--- src/rtl/ahb3lite_pkg.sv ---
// ahb3lite_pkg: shared AHB3-Lite encodings, forwarded-control bundle and master-port state type
package ahb3lite_pkg;
  localparam logic [1:0] HTRANS_IDLE   = 2'b00;
  localparam logic [1:0] HTRANS_BUSY   = 2'b01;
  localparam logic [1:0] HTRANS_NONSEQ = 2'b10;
  localparam logic [1:0] HTRANS_SEQ    = 2'b11;
  localparam logic HRESP_OKAY  = 1'b0;
  localparam logic HRESP_ERROR = 1'b1;
  typedef enum logic [2:0] {IDLE, WAIT_GRANT, DATA, ERR1, ERR2} port_state_t;
  typedef struct packed {
    logic       write;
    logic [2:0] size;
    logic [2:0] burst;
    logic [3:0] prot;
    logic [1:0] trans;
    logic       lock;
  } ahb_ctrl_t;
  function automatic int idx_width(input int n);
    return (n > 1) ? $clog2(n) : 1;
  endfunction
endpackage

--- src/rtl/ahb3lite_interconnect_master_port_if.sv ---
// ahb3lite_interconnect_master_port_if: AHB3-Lite bus between one master and its switch ingress port
interface ahb3lite_interconnect_master_port_if #(
  parameter int HADDR_SIZE = 32,
  parameter int HDATA_SIZE = 32
);
  logic                  HSEL;
  logic [HADDR_SIZE-1:0] HADDR;
  logic [HDATA_SIZE-1:0] HWDATA;
  logic                  HWRITE;
  logic [2:0]            HSIZE;
  logic [2:0]            HBURST;
  logic [3:0]            HPROT;
  logic [1:0]            HTRANS;
  logic                  HMASTLOCK;
  logic                  HREADY;
  logic [HDATA_SIZE-1:0] HRDATA;
  logic                  HREADYOUT;
  logic                  HRESP;
  modport master (
    output HSEL, HADDR, HWDATA, HWRITE, HSIZE, HBURST, HPROT, HTRANS, HMASTLOCK, HREADY,
    input  HRDATA, HREADYOUT, HRESP
  );
  modport slave (
    input  HSEL, HADDR, HWDATA, HWRITE, HSIZE, HBURST, HPROT, HTRANS, HMASTLOCK, HREADY,
    output HRDATA, HREADYOUT, HRESP
  );
endinterface

--- src/rtl/ahb3lite_interconnect_addr_decoder.sv ---
// ahb3lite_interconnect_addr_decoder: address to one-hot slave select; lowest matching index wins
module ahb3lite_interconnect_addr_decoder
  import ahb3lite_pkg::*;
#(
  parameter  int HADDR_SIZE = 32,
  parameter  int SLAVES     = 8,
  localparam int SW         = idx_width(SLAVES)
) (
  input  logic [HADDR_SIZE-1:0] addr_i,
  input  logic [HADDR_SIZE-1:0] slv_base_i [SLAVES],
  input  logic [HADDR_SIZE-1:0] slv_mask_i [SLAVES],
  output logic [SLAVES-1:0]     sel_o,
  output logic [SW-1:0]         idx_o,
  output logic                  no_hit_o
);
  // scan from the top so the lowest matching slave is the one left standing
  always_comb begin
    idx_o    = '0;
    no_hit_o = 1'b1;
    for (int s = SLAVES - 1; s >= 0; s--)
      if ((addr_i & slv_mask_i[s]) == (slv_base_i[s] & slv_mask_i[s])) begin
        idx_o    = SW'(s);
        no_hit_o = 1'b0;
      end
    sel_o = no_hit_o ? '0 : SLAVES'(1) << idx_o;
  end
endmodule

--- src/rtl/ahb3lite_interconnect_master_port.sv ---
// ahb3lite_interconnect_master_port: per-master ingress of the AHB3-Lite switch; decodes, holds ungranted
// address phases and returns the addressed slave's response. Option: AHB3LITE_IC_SEQ2NONSEQ_EN rewrites
// SEQ to NONSEQ on the first beat after a grant wait or a slave crossing.
module ahb3lite_interconnect_master_port
  import ahb3lite_pkg::*;
#(
  parameter  int HADDR_SIZE = 32,
  parameter  int HDATA_SIZE = 32,
  parameter  int MASTERS    = 3,
  parameter  int SLAVES     = 8,
  localparam int PW         = idx_width(MASTERS),
  localparam int SW         = idx_width(SLAVES)
) (
  input  logic                  HCLK,
  input  logic                  HRESETn,
  input  logic [PW-1:0]         mst_priority_i,
  output logic [PW-1:0]         mst_priority_o,
  ahb3lite_interconnect_master_port_if.slave mst,
  input  logic [HADDR_SIZE-1:0] slv_base [SLAVES],
  input  logic [HADDR_SIZE-1:0] slv_mask [SLAVES],
  output logic [SLAVES-1:0]     slvHSEL,
  output logic [HADDR_SIZE-1:0] slvHADDR,
  output logic [HDATA_SIZE-1:0] slvHWDATA,
  output logic                  slvHWRITE,
  output logic [2:0]            slvHSIZE,
  output logic [2:0]            slvHBURST,
  output logic [3:0]            slvHPROT,
  output logic [1:0]            slvHTRANS,
  output logic                  slvHMASTLOCK,
  output logic                  slvHREADY,
  input  logic [HDATA_SIZE-1:0] slvHRDATA [SLAVES],
  input  logic [SLAVES-1:0]     slvHREADYOUT,
  input  logic [SLAVES-1:0]     slvHRESP,
  input  logic [SLAVES-1:0]     granted,
  output logic [SLAVES-1:0]     can_switch
);
  port_state_t           state_q, state_d;
  logic [SW-1:0]         dphase_slv_q, dphase_slv_d, hold_slv_q, dec_idx;
  logic [HADDR_SIZE-1:0] haddr_q;
  ahb_ctrl_t             ctrl_q, live_ctrl, cur_ctrl;
  logic [SLAVES-1:0]     dec_sel;
  logic                  no_hit, decode_en, acc, load, use_latch;

  ahb3lite_interconnect_addr_decoder #(.HADDR_SIZE(HADDR_SIZE), .SLAVES(SLAVES)) u_dec (
    .addr_i    (mst.HADDR),
    .slv_base_i(slv_base),
    .slv_mask_i(slv_mask),
    .sel_o     (dec_sel),
    .idx_o     (dec_idx),
    .no_hit_o  (no_hit)
  );

  assign mst_priority_o = mst_priority_i;
  assign live_ctrl = '{mst.HWRITE, mst.HSIZE, mst.HBURST, mst.HPROT, mst.HTRANS, mst.HMASTLOCK};
  assign decode_en = state_q inside {IDLE, DATA, ERR2};
  assign acc       = decode_en & mst.HSEL & mst.HTRANS[1] & mst.HREADY;
  assign load      = acc & ~no_hit & ~granted[dec_idx];
  assign use_latch = state_q == WAIT_GRANT;
  assign cur_ctrl  = use_latch ? ctrl_q : live_ctrl;

  assign slvHSEL      = use_latch ? SLAVES'(1) << hold_slv_q :
                        (decode_en && mst.HSEL && mst.HTRANS != HTRANS_IDLE) ? dec_sel : '0;
  assign slvHADDR     = use_latch ? haddr_q : mst.HADDR;
  assign slvHWDATA    = mst.HWDATA;
  assign slvHWRITE    = cur_ctrl.write;
  assign slvHSIZE     = cur_ctrl.size;
  assign slvHBURST    = cur_ctrl.burst;
  assign slvHPROT     = cur_ctrl.prot;
  assign slvHMASTLOCK = cur_ctrl.lock;
  assign slvHREADY    = use_latch ? granted[hold_slv_q] : mst.HREADY;
  assign can_switch   = ~(slvHSEL & {SLAVES{cur_ctrl.lock | (cur_ctrl.trans inside {HTRANS_SEQ, HTRANS_BUSY})}});

  assign mst.HRDATA    = slvHRDATA[dphase_slv_q];
  assign mst.HREADYOUT = state_q == DATA ? slvHREADYOUT[dphase_slv_q] : state_q inside {IDLE, ERR2};
  assign mst.HRESP     = state_q == DATA ? slvHRESP[dphase_slv_q] :
                         (state_q inside {ERR1, ERR2}) ? HRESP_ERROR : HRESP_OKAY;

`ifdef AHB3LITE_IC_SEQ2NONSEQ_EN
  logic [SW-1:0] last_slv_q;
  // remember which slave the previous accepted beat went to, to spot crossings
  always_ff @(posedge HCLK or negedge HRESETn)
    if (!HRESETn) last_slv_q <= '0;
    else if (acc && !no_hit) last_slv_q <= dec_idx;
  assign slvHTRANS = (cur_ctrl.trans == HTRANS_SEQ && (use_latch || dec_idx != last_slv_q)) ? HTRANS_NONSEQ
                                                                                           : cur_ctrl.trans;
`else
  assign slvHTRANS = cur_ctrl.trans;
`endif

  // next state: grant wait resolves on the held slave's grant, error response takes two cycles
  always_comb begin
    state_d      = state_q;
    dphase_slv_d = dphase_slv_q;
    if (use_latch) begin
      if (granted[hold_slv_q]) begin
        state_d      = DATA;
        dphase_slv_d = hold_slv_q;
      end
    end else if (state_q == ERR1) state_d = ERR2;
    else if (acc) begin
      state_d      = no_hit ? ERR1 : granted[dec_idx] ? DATA : WAIT_GRANT;
      dphase_slv_d = dec_idx;
    end else if (!(state_q == DATA && !mst.HREADY)) state_d = IDLE;
  end

  // state, data-phase owner and the held address phase of an ungranted transfer
  always_ff @(posedge HCLK or negedge HRESETn)
    if (!HRESETn) begin
      state_q      <= IDLE;
      dphase_slv_q <= '0;
      hold_slv_q   <= '0;
      haddr_q      <= '0;
      ctrl_q       <= '0;
    end else begin
      state_q      <= state_d;
      dphase_slv_q <= dphase_slv_d;
      if (load) begin
        hold_slv_q <= dec_idx;
        haddr_q    <= mst.HADDR;
        ctrl_q     <= live_ctrl;
      end
    end
endmodule

--- src/flat_wrapper.sv ---
// flat-port wrapper written by rule: the top's interface ports become plain ports
module ahb3lite_interconnect_master_port_flat import ahb3lite_pkg::*;
#(
  parameter  int HADDR_SIZE = 32,
  parameter  int HDATA_SIZE = 32,
  parameter  int MASTERS    = 3,
  parameter  int SLAVES     = 8,
  localparam int PW         = idx_width(MASTERS),
  localparam int SW         = idx_width(SLAVES)
)
  (HCLK, HRESETn, mst_priority_i, mst_priority_o, slv_base, slv_mask, slvHSEL, slvHADDR, slvHWDATA, slvHWRITE, slvHSIZE, slvHBURST, slvHPROT, slvHTRANS, slvHMASTLOCK, slvHREADY, slvHRDATA, slvHREADYOUT, slvHRESP, granted, can_switch, mst_HSEL, mst_HADDR, mst_HWDATA, mst_HWRITE, mst_HSIZE, mst_HBURST, mst_HPROT, mst_HTRANS, mst_HMASTLOCK, mst_HREADY, mst_HRDATA, mst_HREADYOUT, mst_HRESP);
  ahb3lite_interconnect_master_port_if #(.HADDR_SIZE(HADDR_SIZE), .HDATA_SIZE(HDATA_SIZE)) mst_i ();
  input  logic HCLK;
  input  logic HRESETn;
  input  logic [PW-1:0] mst_priority_i;
  output logic [PW-1:0] mst_priority_o;
  input  logic [HADDR_SIZE-1:0] slv_base[SLAVES];
  input  logic [HADDR_SIZE-1:0] slv_mask[SLAVES];
  output logic [SLAVES-1:0] slvHSEL;
  output logic [HADDR_SIZE-1:0] slvHADDR;
  output logic [HDATA_SIZE-1:0] slvHWDATA;
  output logic slvHWRITE;
  output logic [2:0] slvHSIZE;
  output logic [2:0] slvHBURST;
  output logic [3:0] slvHPROT;
  output logic [1:0] slvHTRANS;
  output logic slvHMASTLOCK;
  output logic slvHREADY;
  input  logic [HDATA_SIZE-1:0] slvHRDATA[SLAVES];
  input  logic [SLAVES-1:0] slvHREADYOUT;
  input  logic [SLAVES-1:0] slvHRESP;
  input  logic [SLAVES-1:0] granted;
  output logic [SLAVES-1:0] can_switch;
  input wire logic [$bits(mst_i.HSEL)-1:0] mst_HSEL;
  input wire logic [$bits(mst_i.HADDR)-1:0] mst_HADDR;
  input wire logic [$bits(mst_i.HWDATA)-1:0] mst_HWDATA;
  input wire logic [$bits(mst_i.HWRITE)-1:0] mst_HWRITE;
  input wire logic [$bits(mst_i.HSIZE)-1:0] mst_HSIZE;
  input wire logic [$bits(mst_i.HBURST)-1:0] mst_HBURST;
  input wire logic [$bits(mst_i.HPROT)-1:0] mst_HPROT;
  input wire logic [$bits(mst_i.HTRANS)-1:0] mst_HTRANS;
  input wire logic [$bits(mst_i.HMASTLOCK)-1:0] mst_HMASTLOCK;
  input wire logic [$bits(mst_i.HREADY)-1:0] mst_HREADY;
  output wire logic [$bits(mst_i.HRDATA)-1:0] mst_HRDATA;
  output wire logic [$bits(mst_i.HREADYOUT)-1:0] mst_HREADYOUT;
  output wire logic [$bits(mst_i.HRESP)-1:0] mst_HRESP;
  assign mst_i.HSEL = mst_HSEL;
  assign mst_i.HADDR = mst_HADDR;
  assign mst_i.HWDATA = mst_HWDATA;
  assign mst_i.HWRITE = mst_HWRITE;
  assign mst_i.HSIZE = mst_HSIZE;
  assign mst_i.HBURST = mst_HBURST;
  assign mst_i.HPROT = mst_HPROT;
  assign mst_i.HTRANS = mst_HTRANS;
  assign mst_i.HMASTLOCK = mst_HMASTLOCK;
  assign mst_i.HREADY = mst_HREADY;
  assign mst_HRDATA = mst_i.HRDATA;
  assign mst_HREADYOUT = mst_i.HREADYOUT;
  assign mst_HRESP = mst_i.HRESP;
  ahb3lite_interconnect_master_port #(.HADDR_SIZE(HADDR_SIZE), .HDATA_SIZE(HDATA_SIZE), .MASTERS(MASTERS), .SLAVES(SLAVES)) u_core (.HCLK(HCLK), .HRESETn(HRESETn), .mst_priority_i(mst_priority_i), .mst_priority_o(mst_priority_o), .mst(mst_i), .slv_base(slv_base), .slv_mask(slv_mask), .slvHSEL(slvHSEL), .slvHADDR(slvHADDR), .slvHWDATA(slvHWDATA), .slvHWRITE(slvHWRITE), .slvHSIZE(slvHSIZE), .slvHBURST(slvHBURST), .slvHPROT(slvHPROT), .slvHTRANS(slvHTRANS), .slvHMASTLOCK(slvHMASTLOCK), .slvHREADY(slvHREADY), .slvHRDATA(slvHRDATA), .slvHREADYOUT(slvHREADYOUT), .slvHRESP(slvHRESP), .granted(granted), .can_switch(can_switch));
endmodule
--- config.mk ---
export PLATFORM = ihp-sg13g2
export DESIGN_NAME = ahb3lite_interconnect_master_port_flat
export DESIGN_NICKNAME = d
export VERILOG_FILES = /design/src/rtl/ahb3lite_pkg.sv /design/src/rtl/ahb3lite_interconnect_master_port_if.sv /design/src/rtl/ahb3lite_interconnect_addr_decoder.sv /design/src/rtl/ahb3lite_interconnect_master_port.sv /design/src/flat_wrapper.sv
export SDC_FILE = /design/constraint.sdc
export NUM_CORES = 1
export LEC_CHECK = 0
export ABC_AREA = 1
export BUFFER_PORTS_ARGS = -buffer_cell sg13g2_buf_2
export CORE_AREA = 25 25 319 322
export DETAILED_ROUTE_END_ITERATION = 10
export DIE_AREA = 0 0 344 347
export PLACE_DENSITY_LB_ADDON = 0.25
export SLEW_MARGIN = 20
export SYNTH_ARGS = -nofsm -noshare
export SYNTH_HDL_FRONTEND = slang
export SYNTH_SLANG_ARGS = --single-unit
--- constraint.sdc ---
create_clock -name HCLK -period 3.2 [get_ports HCLK]
set_clock_uncertainty 0.2 [all_clocks]
set_input_delay 0.32 -clock HCLK [delete_from_list [all_inputs] [get_ports HCLK]]
set_output_delay 0.32 -clock HCLK [all_outputs]
set_load 0.01 [all_outputs]
; ---- Word-level counts from Yosys, hierarchy flattened
; Index checks and enable logic that the tools add are counted.
; W data, S select, Z words.
[op_classes]
n_bitwise = 27
order_cmp = 4
n_eq_ne = 17
n_shift = 2
mux = 47
reduce_logical = 13
[ops]
columns = op, n
row1 = $and A32 B32 Y32, 16
row2 = $eq A32 B32 Y1, 8
row3 = $bmux W32 S3, 1
row4 = $mux W32, 3
row5 = $mux W3, 18
row6 = $mux W8, 3
row7 = $mux W1, 16
row8 = $shl A1 B3 Y8 const A, 2
row9 = $mux W14, 1
row10 = $bmux W1 S3, 4
row11 = $lt A3 B4 Y1 const B, 3
row12 = $reduce_bool A2 Y1, 5
row13 = $and A8 B8 Y8, 1
row14 = $not A8 Y8, 1
row15 = $eq A3 B2 Y1 const B, 2
row16 = $and A1 B1 Y1, 5
row17 = $ge A4 B4 Y1 const B, 1
row18 = $ne A4 B1 Y1 const B, 1
row19 = $not A3 Y4, 1
row20 = $eq A3 B1 Y1 const B, 1
row21 = $eq A3 B3 Y1 const B, 1
row22 = $logic_and A1 B1 Y1, 3
row23 = $logic_not A3 Y1, 1
row24 = $reduce_and A3 Y1, 1
row25 = 10 further kinds, 11
[word_totals]
wordCells = 120
input_bits = 876
regBits = 55
out_inout_bits = 131

; ---- Depth between registers and ports, before layout
; Gate-level depths: netlist (run 1).
[depth]
word_depth = 17
mapped_depth = 29
depth_no_buf = 23

; ---- Hierarchy
; Synthesis (run 1) repeated with hierarchy kept, for this count alone.
[hier_totals]
hier_cells = 1814
hier_area_um2 = 19441.1
[by_module_without_submodules]
columns = module, area_each_um2, cells_per_inst, seq_area_each_um2, instances
row1 = ahb3lite_interconnect_master_port, 10608.8, 931, 2694.4, 1
row2 = ahb3lite_interconnect_addr_decoder, 8832.3, 883, 0.0, 1

; ---- Worst setup path after synthesis (run 1)
; Ideal clock, no wire load.
[synth_timing]
path_kind = input-to-reg
from = in mst_HADDR[13]
to = reg u_core.ctrl_q[0] (netlist name)
setup_time_ns = 0.118
stages = 26
n_path_buf = 7
required_time_ns = 2.882
slack_ns = 0.999
t_arrival_ns = 1.883
cell_sequence = buf_8 buf_16 xor2_1 nand2_1 nand2_1 nor2_2 nand2_1 nor2_2 nand2_2 nor2b_1 nor2_1 nor2b_2 nor2_2 buf_8 nand4_1 nand2_2 nor2b_2 nand2_2 nand2_2 buf_8 nand2_2 buf_8 buf_16 buf_16 nand2_2 nand2_2
[synth_via]
elab_chain_cells = 14
elab_cells_between_ends = 38
classes_between = eq/ne: 8 / mux: 18 / bitwise: 12
[synth_lines]
columns = element, line_no
row1 = start: declaration, flat_wrapper.sv:35  ; input wire logic [$bits(mst_i.HADDR)-1:0] mst_HADDR;
row2 = $and A32 B32 Y32, ahb3lite_interconnect_addr_decoder.sv:21  ; if ((addr_i & slv_mask_i[s]) == (slv_base_i[s] & slv_mask_i[s])) begin
row3 = $eq A32 B32 Y1, ahb3lite_interconnect_addr_decoder.sv:21
row4 = $mux W3 (8 in series), ahb3lite_interconnect_addr_decoder.sv:21
row5 = $bmux W1 S3, ahb3lite_interconnect_master_port.sv:57  ; assign load = acc & ~no_hit & ~granted[dec_idx];
row6 = $mux W1 (implied by the code), ahb3lite_interconnect_master_port.sv:57
row7 = $not A1 Y1, ahb3lite_interconnect_master_port.sv:57
row8 = $and A1 B1 Y1 (*), ahb3lite_interconnect_master_port.sv:57
row9 = end signal: assignment, ahb3lite_interconnect_master_port.sv:120  ; ctrl_q <= live_ctrl;
row10 = end: declaration, ahb3lite_interconnect_master_port.sv:40  ; ahb_ctrl_t ctrl_q, live_ctrl, cur_ctrl;
; Mark *: on every way between the ends. The rest lies on a longest branch, timed or not. The select of a mux whose other input is x is not followed.
; A chain may end at the register's enable or synchronous reset.

; ---- Worst setup path after layout (run 1)
[layout_timing]
from = in mst_HADDR[31]
to = out can_switch[7]
[layout_via]
elab_chain_cells = 16
elab_cells_between_ends = 38
classes_between = eq/ne: 8 / shift: 1 / mux: 19 / bitwise: 10
[layout_lines]
columns = element, line_no
row1 = $and A32 B32 Y32, ahb3lite_interconnect_addr_decoder.sv:21
row2 = $eq A32 B32 Y1, ahb3lite_interconnect_addr_decoder.sv:21
row3 = $mux W3 (8 in series), ahb3lite_interconnect_addr_decoder.sv:21
row4 = $shl A1 B3 Y8, ahb3lite_interconnect_addr_decoder.sv:25  ; sel_o = no_hit_o ? '0 : SLAVES'(1) << idx_o;
row5 = $mux W8 (*), ahb3lite_interconnect_addr_decoder.sv:25
row6 = $mux W8 (*), ahb3lite_interconnect_master_port.sv:62  ; (decode_en && mst.HSEL && mst.HTRANS != HTRANS_IDLE) ? dec_sel : '0;
row7 = $mux W8 (*), ahb3lite_interconnect_master_port.sv:61  ; assign slvHSEL = use_latch ? SLAVES'(1) << hold_slv_q :
row8 = $and A8 B8 Y8 (*), ahb3lite_interconnect_master_port.sv:71  ; assign can_switch = ~(slvHSEL & {SLAVES{cur_ctrl.lock | (cur_ctrl.trans inside {HTRANS_SEQ, HTRANS_BUSY})}});
row9 = $not A8 Y8 (*), ahb3lite_interconnect_master_port.sv:71
row10 = end: declaration, flat_wrapper.sv:33  ; output logic [SLAVES-1:0] can_switch;
; Mark *: on every way between the ends. The rest lies on a longest branch, timed or not.

==> summary.txt, run 1 <==
Dominant cell type by area after synthesis = o21ai_1
Via count = 15,884
Synthesized area per cell = 10.9 um^2
Syn Nets = 2,716
Number of inserted diodes = 0
Top cells by area, synth = o21ai_1, dfrbpq_1, nand2_1
Min-delay worst type = reg2reg
Pwr/cell area = 144 nW/um^2
Leak = 3770 nW
Gr usage total = 11.1%
Main synth FF type = dfrbpq_1
Max Freq = 347 MHz
Via density = 5.71
Placeable Area = 86,500 um^2
Setup violators final = 0
CP endpoint kind = output pin
Share of cells above drive strength 1 = 38.4%
Clock slew at reported path FFs = 0.02 ns
Vias in the first global route = 16,147
Tap cell count = 0
Setup crit start kind = input port
Worst-Margin Slew = 0.467 ns
Final net count = 3,661
Hold_buf cts = 0
Area Growth Syn to Fin = 37.8%
Status = complete, no violations
Initial Util = 23.3%
Post_cts resized = 0
Synth Warn # = 1
Router iterations before antenna repair = 4
Worst skew pair latency = 0.17 ns
Largest fanout on the critical path = 7
DR DRC count = 0
CTS Buf Count = 9
Max-fanout violation count = 0
Die Area = 119,000 um^2
Hold Slack = 0.0835 ns
WL final = 108 mm
Routed Antenna Nets = 0
Worst Path Required = 2.68 ns
Die width = 344 um
Flops & latches, synth = 55
CTS tree = done
Antenna violations before repair = 0
Fin crit share = 90.2%
H-tree lvl count = 3
RSZ-0062 raised after global routing = false
Max-cap viol count = 0
Row count = 78
Post-CTS setup buffer count = 0
Seq/Total Area, Yosys = 13.4%
Worst Path Arrival = 2.37 ns
Largest net degree at the start of global routing = 9
Synth unique cells = 33
Setup TNS = 0 ns
Slew margin rel. = 81.4%
Post-layout min period = 2.89 ns
Cells after synthesis = 1,840
Hold Vio Cnt, Final = 0
Final-layout fill cell count = 6,186
Die Y = 347 um
Clock Sink Count = 55
Routed length per instance = 38.8 um
Total grt overflow = 0
PortBufs = 938
GPL Wtd Cong = 0.691
WS Path Type = in2out
First-pass GRT wire length = 142 mm
Post-Syn Area = 20,100 um^2
Max VDD drop = 7.74 mV
Slew Viols, Final = 0
DP HPWL = 98.8 mm
Clock Tree Root = buf_16
Max clock buf depth = 2
1st-iter DRT viols = 945
Yosys top cell area share = 16.2%
Num ports = 1,007
==> path summary, 6_finish.rpt <==
check / from / cells past startpoint / slack [ns] / end
max: mst_HADDR[31] / 17 / 0.31 / can_switch[7]
min: u_core.ctrl_q[10] / 2 / 0.08 / u_core.ctrl_q[10]
max reg2reg: u_core.state_q[0] / 13 / 1.09 / u_core.dphase_slv_q[0]
min reg2reg: u_core.ctrl_q[10] / 2 / 0.08 / u_core.ctrl_q[10]
max in group asynchronous: HRESETn / 4 / 1.92 / u_core.ctrl_q[5]
min in group asynchronous: HRESETn / 1 / 0.23 / u_core.haddr_q[10]
==> layout by cell type, fill, tap and decap left out <==
master	Yosys	layout
buf_16	12	9
dfrbpq_1	55	55
nor2_2	32	32
buf_8	55	3
nand2_1	314	314
a21oi_1	106	106
buf_4	1	2
nor3_2	4	4
a21o_1	46	46
inv_4	4	4
inv_8	2	2
buf_1	96	147
nor4_1	2	2
a21oi_2	6	6
nand2b_1	55	55
buf_2	7	953
nor2_1	143	143
or2_1	7	7
nor2b_2	4	4
nor2b_1	35	35
o21ai_1	359	359
nand2_2	41	41
xnor2_1	32	32
xor2_1	67	67
nand3b_1	3	3
inv_1	138	139
nor3_1	3	3
inv_2	8	8
mux2_1	59	59
a22oi_1	7	7
nand3_1	114	114
and2_1	3	3
nand4_1	20	20
==> layer usage <==
| metal | part of all wire [%] | global-route usage (%) | routed length [um] |
|---|---|---|---|
| Metal5 | 0.083 | 0 | 90 |
| Metal4 | 3.3 | 0.538 | 3610 |
| Metal3 | 52 | 20.6 | 56100 |
| Metal2 | 45 | 23.6 | 48200 |
==> synth_stat cells, types with 12 or more instances <==
library cell,number
a21o_1,46
a21oi_1,106
buf_1,96
buf_16,12
buf_8,55
dfrbpq_1,55
inv_1,138
mux2_1,59
nand2_1,314
nand2_2,41
nand2b_1,55
nand3_1,114
nand4_1,20
nor2_1,143
nor2_2,32
nor2b_1,35
o21ai_1,359
xnor2_1,32
xor2_1,67
==> state kept, by name, indices dropped and copies added, names as in the netlist <==
name,flops
u_core.dphase_slv_q,3
u_core.ctrl_q,14
u_core.hold_slv_q,3
u_core.state_q,3
u_core.haddr_q,32
==> worst max-delay path, stage by stage <==
cell and delay, ns:
buf_2 0.15, buf_2 0.15, o21ai_1 0.10, a21o_1 0.10
nand4_1 0.17, nor2_1 0.17, nand2_1 0.20, nor2_1 0.16
inv_1 0.07, nand2_2 0.05, nand2_2 0.11, buf_1 0.14
nor2_1 0.10, nand2_1 0.11, o21ai_1 0.10, nand2_1 0.08
buf_2 0.09
==> power by group <==
group	internal [mW]	switching [mW]	total, mW
Combinational	1.05	1.35	2.40
Sequential	0.954	0.0158	0.970
Clock	0.410	0.204	0.617
==> metrics by stage <==
step,worst slack (ns),power [mW],util [%],area [um^2],cells
finish,0.315,3.99,32.1,27800,2784
global route,0.0775,4.24,32.1,27800,2784
floorplan,0.999,2.31,-,20100,1840
global placement,0.200,3.33,31.6,27300,2774
CTS,0.274,3.99,32.1,27800,2784
detailed placement,0.183,3.36,31.6,27300,2774
==> final cells by class <==
| type | instances | area [um^2] | share of cell area (%) |
|---|---|---|---|
| Sequential cell | 55 | 2690 | 9.71 |
| Inverter | 152 | 889 | 3.20 |
| Clock inverter | 1 | 5.44 | 0.0196 |
| Timing Repair Buffer | 1105 | 9810 | 35.4 |
| Multi-Input combinational cell | 1462 | 13900 | 50.2 |
| Clock buffer | 9 | 408 | 1.47 |
==> cell families after synthesis <==
group,count (synthesis),share of synthesized area [%]
and+or+nand+nor,780,32.1
xor gates and xnor gates,99,7.13
AOI/OAI and AO/OA,524,24.6
DFF,55,13.4
buffers and inverters,323,17.4
muxes,59,5.31
Power figures use the tool's default switching activity.
==> inputs of run 2 (changes only) <==
--- a/config.mk
+++ b/config.mk
@@ -10,7 +10,7 @@
 export CORE_AREA = 25 25 319 322
 export DETAILED_ROUTE_END_ITERATION = 10
 export DIE_AREA = 0 0 344 347
-export PLACE_DENSITY_LB_ADDON = 0.25
+export PLACE_DENSITY = 0.6
 export SLEW_MARGIN = 20
 export SYNTH_ARGS = -nofsm -noshare
 export SYNTH_HDL_FRONTEND = slang
==> constraint.sdc (replaced) <==
create_clock -name HCLK -period 3.5 [get_ports HCLK]
set_clock_uncertainty 0.2 [all_clocks]
set_input_delay 0.35 -clock HCLK [delete_from_list [all_inputs] [get_ports HCLK]]
set_output_delay 0.35 -clock HCLK [all_outputs]
set_load 0.01 [all_outputs]
==> run 2 against run 1 <==
Sequential power shrank 8.2%. Combinational power shrank 9.6%. Clock power shrank 6.0%. Utilization shrank 0.12 points. Final cell count shrank 0.11%. Count of clock-buffer cells in the layout is the same. First-iteration DRC count grew 28%. Sequential share of layout area is essentially flat. Via count grew 0.64%. Critical endpoint is now u_core.ctrl_q[3].
==> summary.txt, run 2 (synthesized netlist as in run 1, its figures left out) <==
Clock Tree Root = buf_16
Worst-Margin Slew = 0.363 ns
H-tree lvl count = 3
Placeable Area = 86,500 um^2
Crit path capture = u_core.ctrl_q[3]
Sw Share = 39.4%
Commonest cells after routing, fill and taps aside = buf_2, o21ai_1, nand2_1
Int Pwr = 2.21 mW
Post_cts resized = 0
Total grt overflow = 0
Sequential share of power = 24.4%
Die Area = 119,000 um^2
Number of inserted diodes = 0
Die width = 344 um
Worst Path Required = 3.35 ns
Via density = 5.75
Largest net degree at the start of global routing = 9
Die Y = 347 um
Max Freq = 327 MHz
Largest fanout on the critical path = 8
Share of cells above drive strength 1 = 37.9%
Hold Slack = 0.0840 ns
Largest register FFs = 32
Critical Path Source = mst_HADDR[31]
Final net count = 3,658
Crit-path max cell delay = 0.26 ns
CTS Buf Count = 9
DR DRC count = 0
Max VDD drop = 2.55 mV
R2R depth = 8
Initial Util = 23.3%
Max-cap viol count = 0
CP endpoint kind = flop
Top reg by flops = u_core.haddr_q
Leak = 3770 nW
Commonest non-fill, non-tap cell in the layout = buf_2
Row count = 78
WL final = 108 mm
Min-delay worst type = reg2reg
Vias in the first global route = 15,900
Clock slew at reported path FFs = 0.03 ns
Num ports = 1,007
Antenna violations before repair = 0
Worst skew pair latency = 0.17 ns
Post-layout min period = 3.06 ns
Largest regs = u_core.haddr_q: 32 flops, u_core.ctrl_q: 14 flops
Hold_buf cts = 0
Setup violators final = 0
Post-layout power = 3.64 mW
Router iterations before antenna repair = 5
DP HPWL = 98.6 mm
Tap cell count = 0
First-pass GRT wire length = 142 mm
Fin util = 32.0%
Fin crit share = 87.4%
Slew margin rel. = 85.5%
PortBufs = 938
Status = complete, no violations
CP max-delay cell = buf_1
Setup crit start kind = input port
R2r setup slk = 1.59 ns
Clock Sink Count = 55
Pwr/cell area = 132 nW/um^2
Setup TNS = 0 ns
Hold Vio Cnt, Final = 0
WS Path Type = in2reg
Crit path cell chain = buf_2 -> buf_1 -> o21ai_1 -> a21o_1 -> nand4_1 -> nor2_1 -> nand2_1 -> nor2_2 -> nor2_2 -> inv_4 -> nor2_2 -> nand4_1 -> nand2_2 -> nor2b_2 -> nand2_2 -> nand2_2 -> buf_1 -> buf_1 -> nand3_1 -> nand2_1
Worst r2r src = u_core.state_q[0]
Slew Viols, Final = 0
Post-CTS setup buffer count = 0
Via count = 15,985
RSZ-0062 raised after global routing = false
CTS tree = done
GPL Wtd Cong = 0.682
1st-iter DRT viols = 1,208
Gr usage total = 11.2%
Max clock buf depth = 2
Max-fanout violation count = 0
Worst Path Arrival = 2.91 ns
Area Growth Syn to Fin = 37.3%
Routed Antenna Nets = 0
Clk pwr share = 15.9%
Logic pwr share = 59.6%
P_sw = 1.43 mW
Hold Path Stages = 1
Reg-to-Reg End = u_core.ctrl_q[3]
Routed length per instance = 39.0 um
run 2: critical path, delay by kind of cell:
kind                   cells  cell delay, ns
AND/OR/NAND/NOR           13            1.48
buffers and inverters      5            0.86
AO/OA/AOI/OAI              2            0.20
run 2: final cells by class:
class | instances | area (um^2)
Sequential cell | 55 | 2690
Multi-Input combinational cell | 1462 | 13900
Fill cell | 6229 | 58800
Clock inverter | 1 | 5.44
Timing Repair Buffer | 1102 | 9710
Inverter | 152 | 889
Clock buffer | 9 | 408
run 2: worst min-delay path by stage:
| stage | from | endpoint | slack [ns] |
|---|---|---|---|
| 2_1_floorplan | u_core.ctrl_q[2] | u_core.ctrl_q[2] | 0.06 |
| 6_report | u_core.ctrl_q[2] | u_core.ctrl_q[2] | 0.08 |
| 3_5_place_dp | u_core.ctrl_q[2] | u_core.ctrl_q[2] | 0.08 |
| 3_3_place_gp | u_core.ctrl_q[6] | u_core.ctrl_q[6] | 0.08 |
| 4_1_cts | u_core.ctrl_q[2] | u_core.ctrl_q[2] | 0.08 |
| 5_1_grt | u_core.ctrl_q[7] | u_core.ctrl_q[7] | 0.10 |
run 2: layer usage:
metal / share of wire (%) / routed length, um / GRT usage, %
Metal3: 50 / 54500 / 20.1
Metal2: 45 / 49000 / 24.9
Metal5: 0.25 / 276 / 0.0748
Metal4: 4.3 / 4630 / 0.232
run 2: power groups by stage:
stage               registers [mW]  logic [mW]  clock network (mW)
global placement             0.899        2.16                   0
detailed placement           0.899        2.16                   0
global route                 0.893        2.38               0.619
CTS                          0.891        2.16               0.597
finish                       0.890        2.17               0.580
floorplan                    0.883        1.23                   0
run 2: per-stage QoR:
step / setup slack, ns / area (um^2) / cells
after global routing: 0.112 / 27700 / 2781
after CTS: 0.375 / 27700 / 2781
after global placement: 0.189 / 27200 / 2771
after detailed placement: 0.157 / 27200 / 2771
after floorplan: 1.27 / 20100 / 1840
final: 0.439 / 27700 / 2781
==> inputs of run 3 (changes only) <==
==> constraint.sdc (replaced) <==
create_clock -name HCLK -period 3.5 [get_ports HCLK]
set_clock_uncertainty 0.2 [all_clocks]
set_input_delay 1.05 -clock HCLK [delete_from_list [all_inputs] [get_ports HCLK]]
set_output_delay 1.05 -clock HCLK [all_outputs]
set_load 0.01 [all_outputs]
==> run 3 against run 2 <==
The flow now finishes with violations (negative setup slack). Setup slack got worse by 0.93 ns. Critical endpoint is now can_switch[2]. Final cell count rose by 5.2%. Die area stayed put. Global-route usage rose by 0.30 points. Utilization grew 2.8 points.
==> summary.txt, run 3 (synthesized netlist as in run 1, its figures left out) <==
CTS Buf Count = 9
WL final = 112 mm
Pre-CTS setup slack = -0.608 ns
Max-fanout violation count = 0
Hold Vio Cnt, Final = 0
Crit path cell chain = buf_2 -> buf_2 -> o21ai_1 -> a21oi_1 -> nor2_2 -> nand3_1 -> nor2_2 -> nand2_2 -> nor2_2 -> nor2_2 -> buf_1 -> nor2b_2 -> nor2_2 -> buf_8 -> inv_8 -> nor2_2 -> nand2_1 -> o21ai_1 -> nand2_1 -> buf_2
Die width = 344 um
Logic pwr share = 61.2%
R2R depth = 13
Most common cell on crit path = nor2_2
Share of cells above drive strength 1 = 41.2%
Worst Path Required = 2.25 ns
Setup violators final = 16
Max-cap viol count = 0
Routed Antenna Nets = 0
P_sw = 1.46 mW
Largest net degree at the start of global routing = 9
GR Util Metal4 = 0.165%
Clock Sink Count = 55
Die Y = 347 um
Final net count = 3,802
Seq. cell area = 2690 um^2
Max Freq = 251 MHz
Final worst setup slack = -0.491 ns
Failing checks = negative setup slack
Via count = 16,583
Number of inserted diodes = 0
Commonest cells after routing, fill and taps aside = buf_2, o21ai_1, nand2_1
Sw Share = 38.9%
Delay-heaviest family, CP = simple AND/OR/NAND/NOR gates
PortBufs = 938
Initial Util = 23.3%
Router iterations before antenna repair = 5
1st-iter DRT viols = 1,187
RSZ-0062 raised after global routing = true
Pwr/cell area = 125 nW/um^2
GRT busiest layer = Metal2
Reg-to-Reg End = u_core.dphase_slv_q[0]
Hold Path Stages = 2
Status = finished, violations left
Footprint of the multi-input gates = 14,100 um^2
Metal2 usage = 25.7%
Setup TNS = -6.87 ns
Fin crit share = 114%
Max VDD drop = 5.87 mV
Placeable Area = 86,500 um^2
Post-layout power = 3.75 mW
Clock slew at reported path FFs = 0.02 ns
Largest fanout on the critical path = 7
Largest regs = u_core.haddr_q: 32 flops, u_core.ctrl_q: 14 flops
Crit-path max cell delay = 0.13 ns
Int Pwr = 2.29 mW
Hold_buf cts = 0
Tap cell count = 0
Routed length per instance = 38.2 um
Hold worst-path end = u_core.ctrl_q[13]
Hold path start = u_core.ctrl_q[13]
Min-delay worst type = reg2reg
Slew Viols, Final = 0
Clk pwr share = 15.1%
Commonest non-fill, non-tap cell in the layout = buf_2
Sequential share of power = 23.7%
CP max-delay cell = nand3_1
DP HPWL = 102 mm
Worst Path Arrival = 2.74 ns
Worst r2r src = u_core.state_q[0]
Fin util = 34.8%
Leak = 3680 nW
Largest register FFs = 32
R2r setup slk = 1.55 ns
Hold Slack = 0.0842 ns
H-tree lvl count = 3
Top reg by flops = u_core.haddr_q
Via density = 5.67
Post-layout min period = 3.99 ns
Total grt overflow = 0
Antenna violations before repair = 0
GPL Wtd Cong = 0.685
Buffers plus inverters on the worst setup path = 6
Slew margin rel. = 88.8%
Worst skew pair latency = 0.17 ns
CTS tree = done
WS Path Type = in2out
Final-layout fill cell count = 6,037
Setup crit start kind = input port
Clock Tree Root = buf_16
Num ports = 1,007
GRT Metal3 Usage = 20.5%
Area Growth Syn to Fin = 49.4%
Worst-Margin Slew = 0.281 ns
Max clock buf depth = 2
Row count = 78
Die Area = 119,000 um^2
First-pass GRT wire length = 145 mm
CP endpoint kind = output pin
Gr usage total = 11.5%
DR DRC count = 0
Vias in the first global route = 16,335
==> run 3: cell count changes in the layout (fill, tap and decap cells not counted), moves of 4 or more <==
cell	delta
buf_8	+49
buf_1	+46
buf_4	+29
nand2_1	-28
nand2_2	+28
nor2_1	-18
nor2_2	+18
buf_2	+16
buf_16	+4
==> run 3: stage by stage <==
step	area (um^2)	instances
after global placement	28900	2899
after floorplan	20200	1840
after CTS	29900	2920
after detailed placement	28900	2901
after global routing	30100	2925
final	30100	2925
==> run 3: cell type report <==
class                   count  share of cell area, %
multi-input cells        1462                   47.0
repair buffers           1246                   39.7
flip-flops and latches     55                   8.95
clock inverters             1                 0.0181
clock buffers               9                   1.36
inverters                 152                   3.00
==> run 3: power by group through the flow <==
stage,Clock (mW),Sequential (mW),Combinational [mW]
after global routing,0.596,0.891,2.49
after global placement,0,0.896,2.23
final,0.567,0.889,2.30
after detailed placement,0,0.896,2.24
after floorplan,0,0.883,1.23
after CTS,0.575,0.889,2.28
==> run 3: repair_timing <==
action / 4_1_cts / 5_1_grt
cloned: 0 / 0
setup buffers: 10 / 7
setup endpoints to repair: 33 / 69
pin swaps: 33 / 30
resized for setup: 82 / 28
==> run 3: metal layers <==
layer | part of all wire (%) | wire (um)
Metal2 | 46 | 51000
Metal3 | 50 | 55800
Metal4 | 4.1 | 4620
Metal5 | 0.31 | 349
==> run 3: worst register-to-register path, stage by stage (launching register included) <==
cell and delay (ns):
dfrbpq_1 0.19, inv_1 0.09, nor3_2 0.25, inv_1 0.22
nor2_1 0.15, inv_1 0.14, nor4_1 0.13, nor2_1 0.10
inv_1 0.06, nor2_1 0.07, inv_1 0.09, a21oi_1 0.05
o21ai_1 0.05, o21ai_1 0.05
==> run 3: worst max path at each step <==
stage / end / startpoint / slack [ns] / cells past startpoint
after floorplan: can_switch[6] / mst_HADDR[1] / -0.001 / 22
after global placement: can_switch[1] / mst_HADDR[12] / -0.59 / 20
after detailed placement: can_switch[1] / mst_HADDR[12] / -0.61 / 21
after CTS: can_switch[1] / mst_HADDR[12] / -0.51 / 19
after global routing: can_switch[1] / mst_HADDR[12] / -0.63 / 19
final: can_switch[2] / mst_HADDR[13] / -0.49 / 20
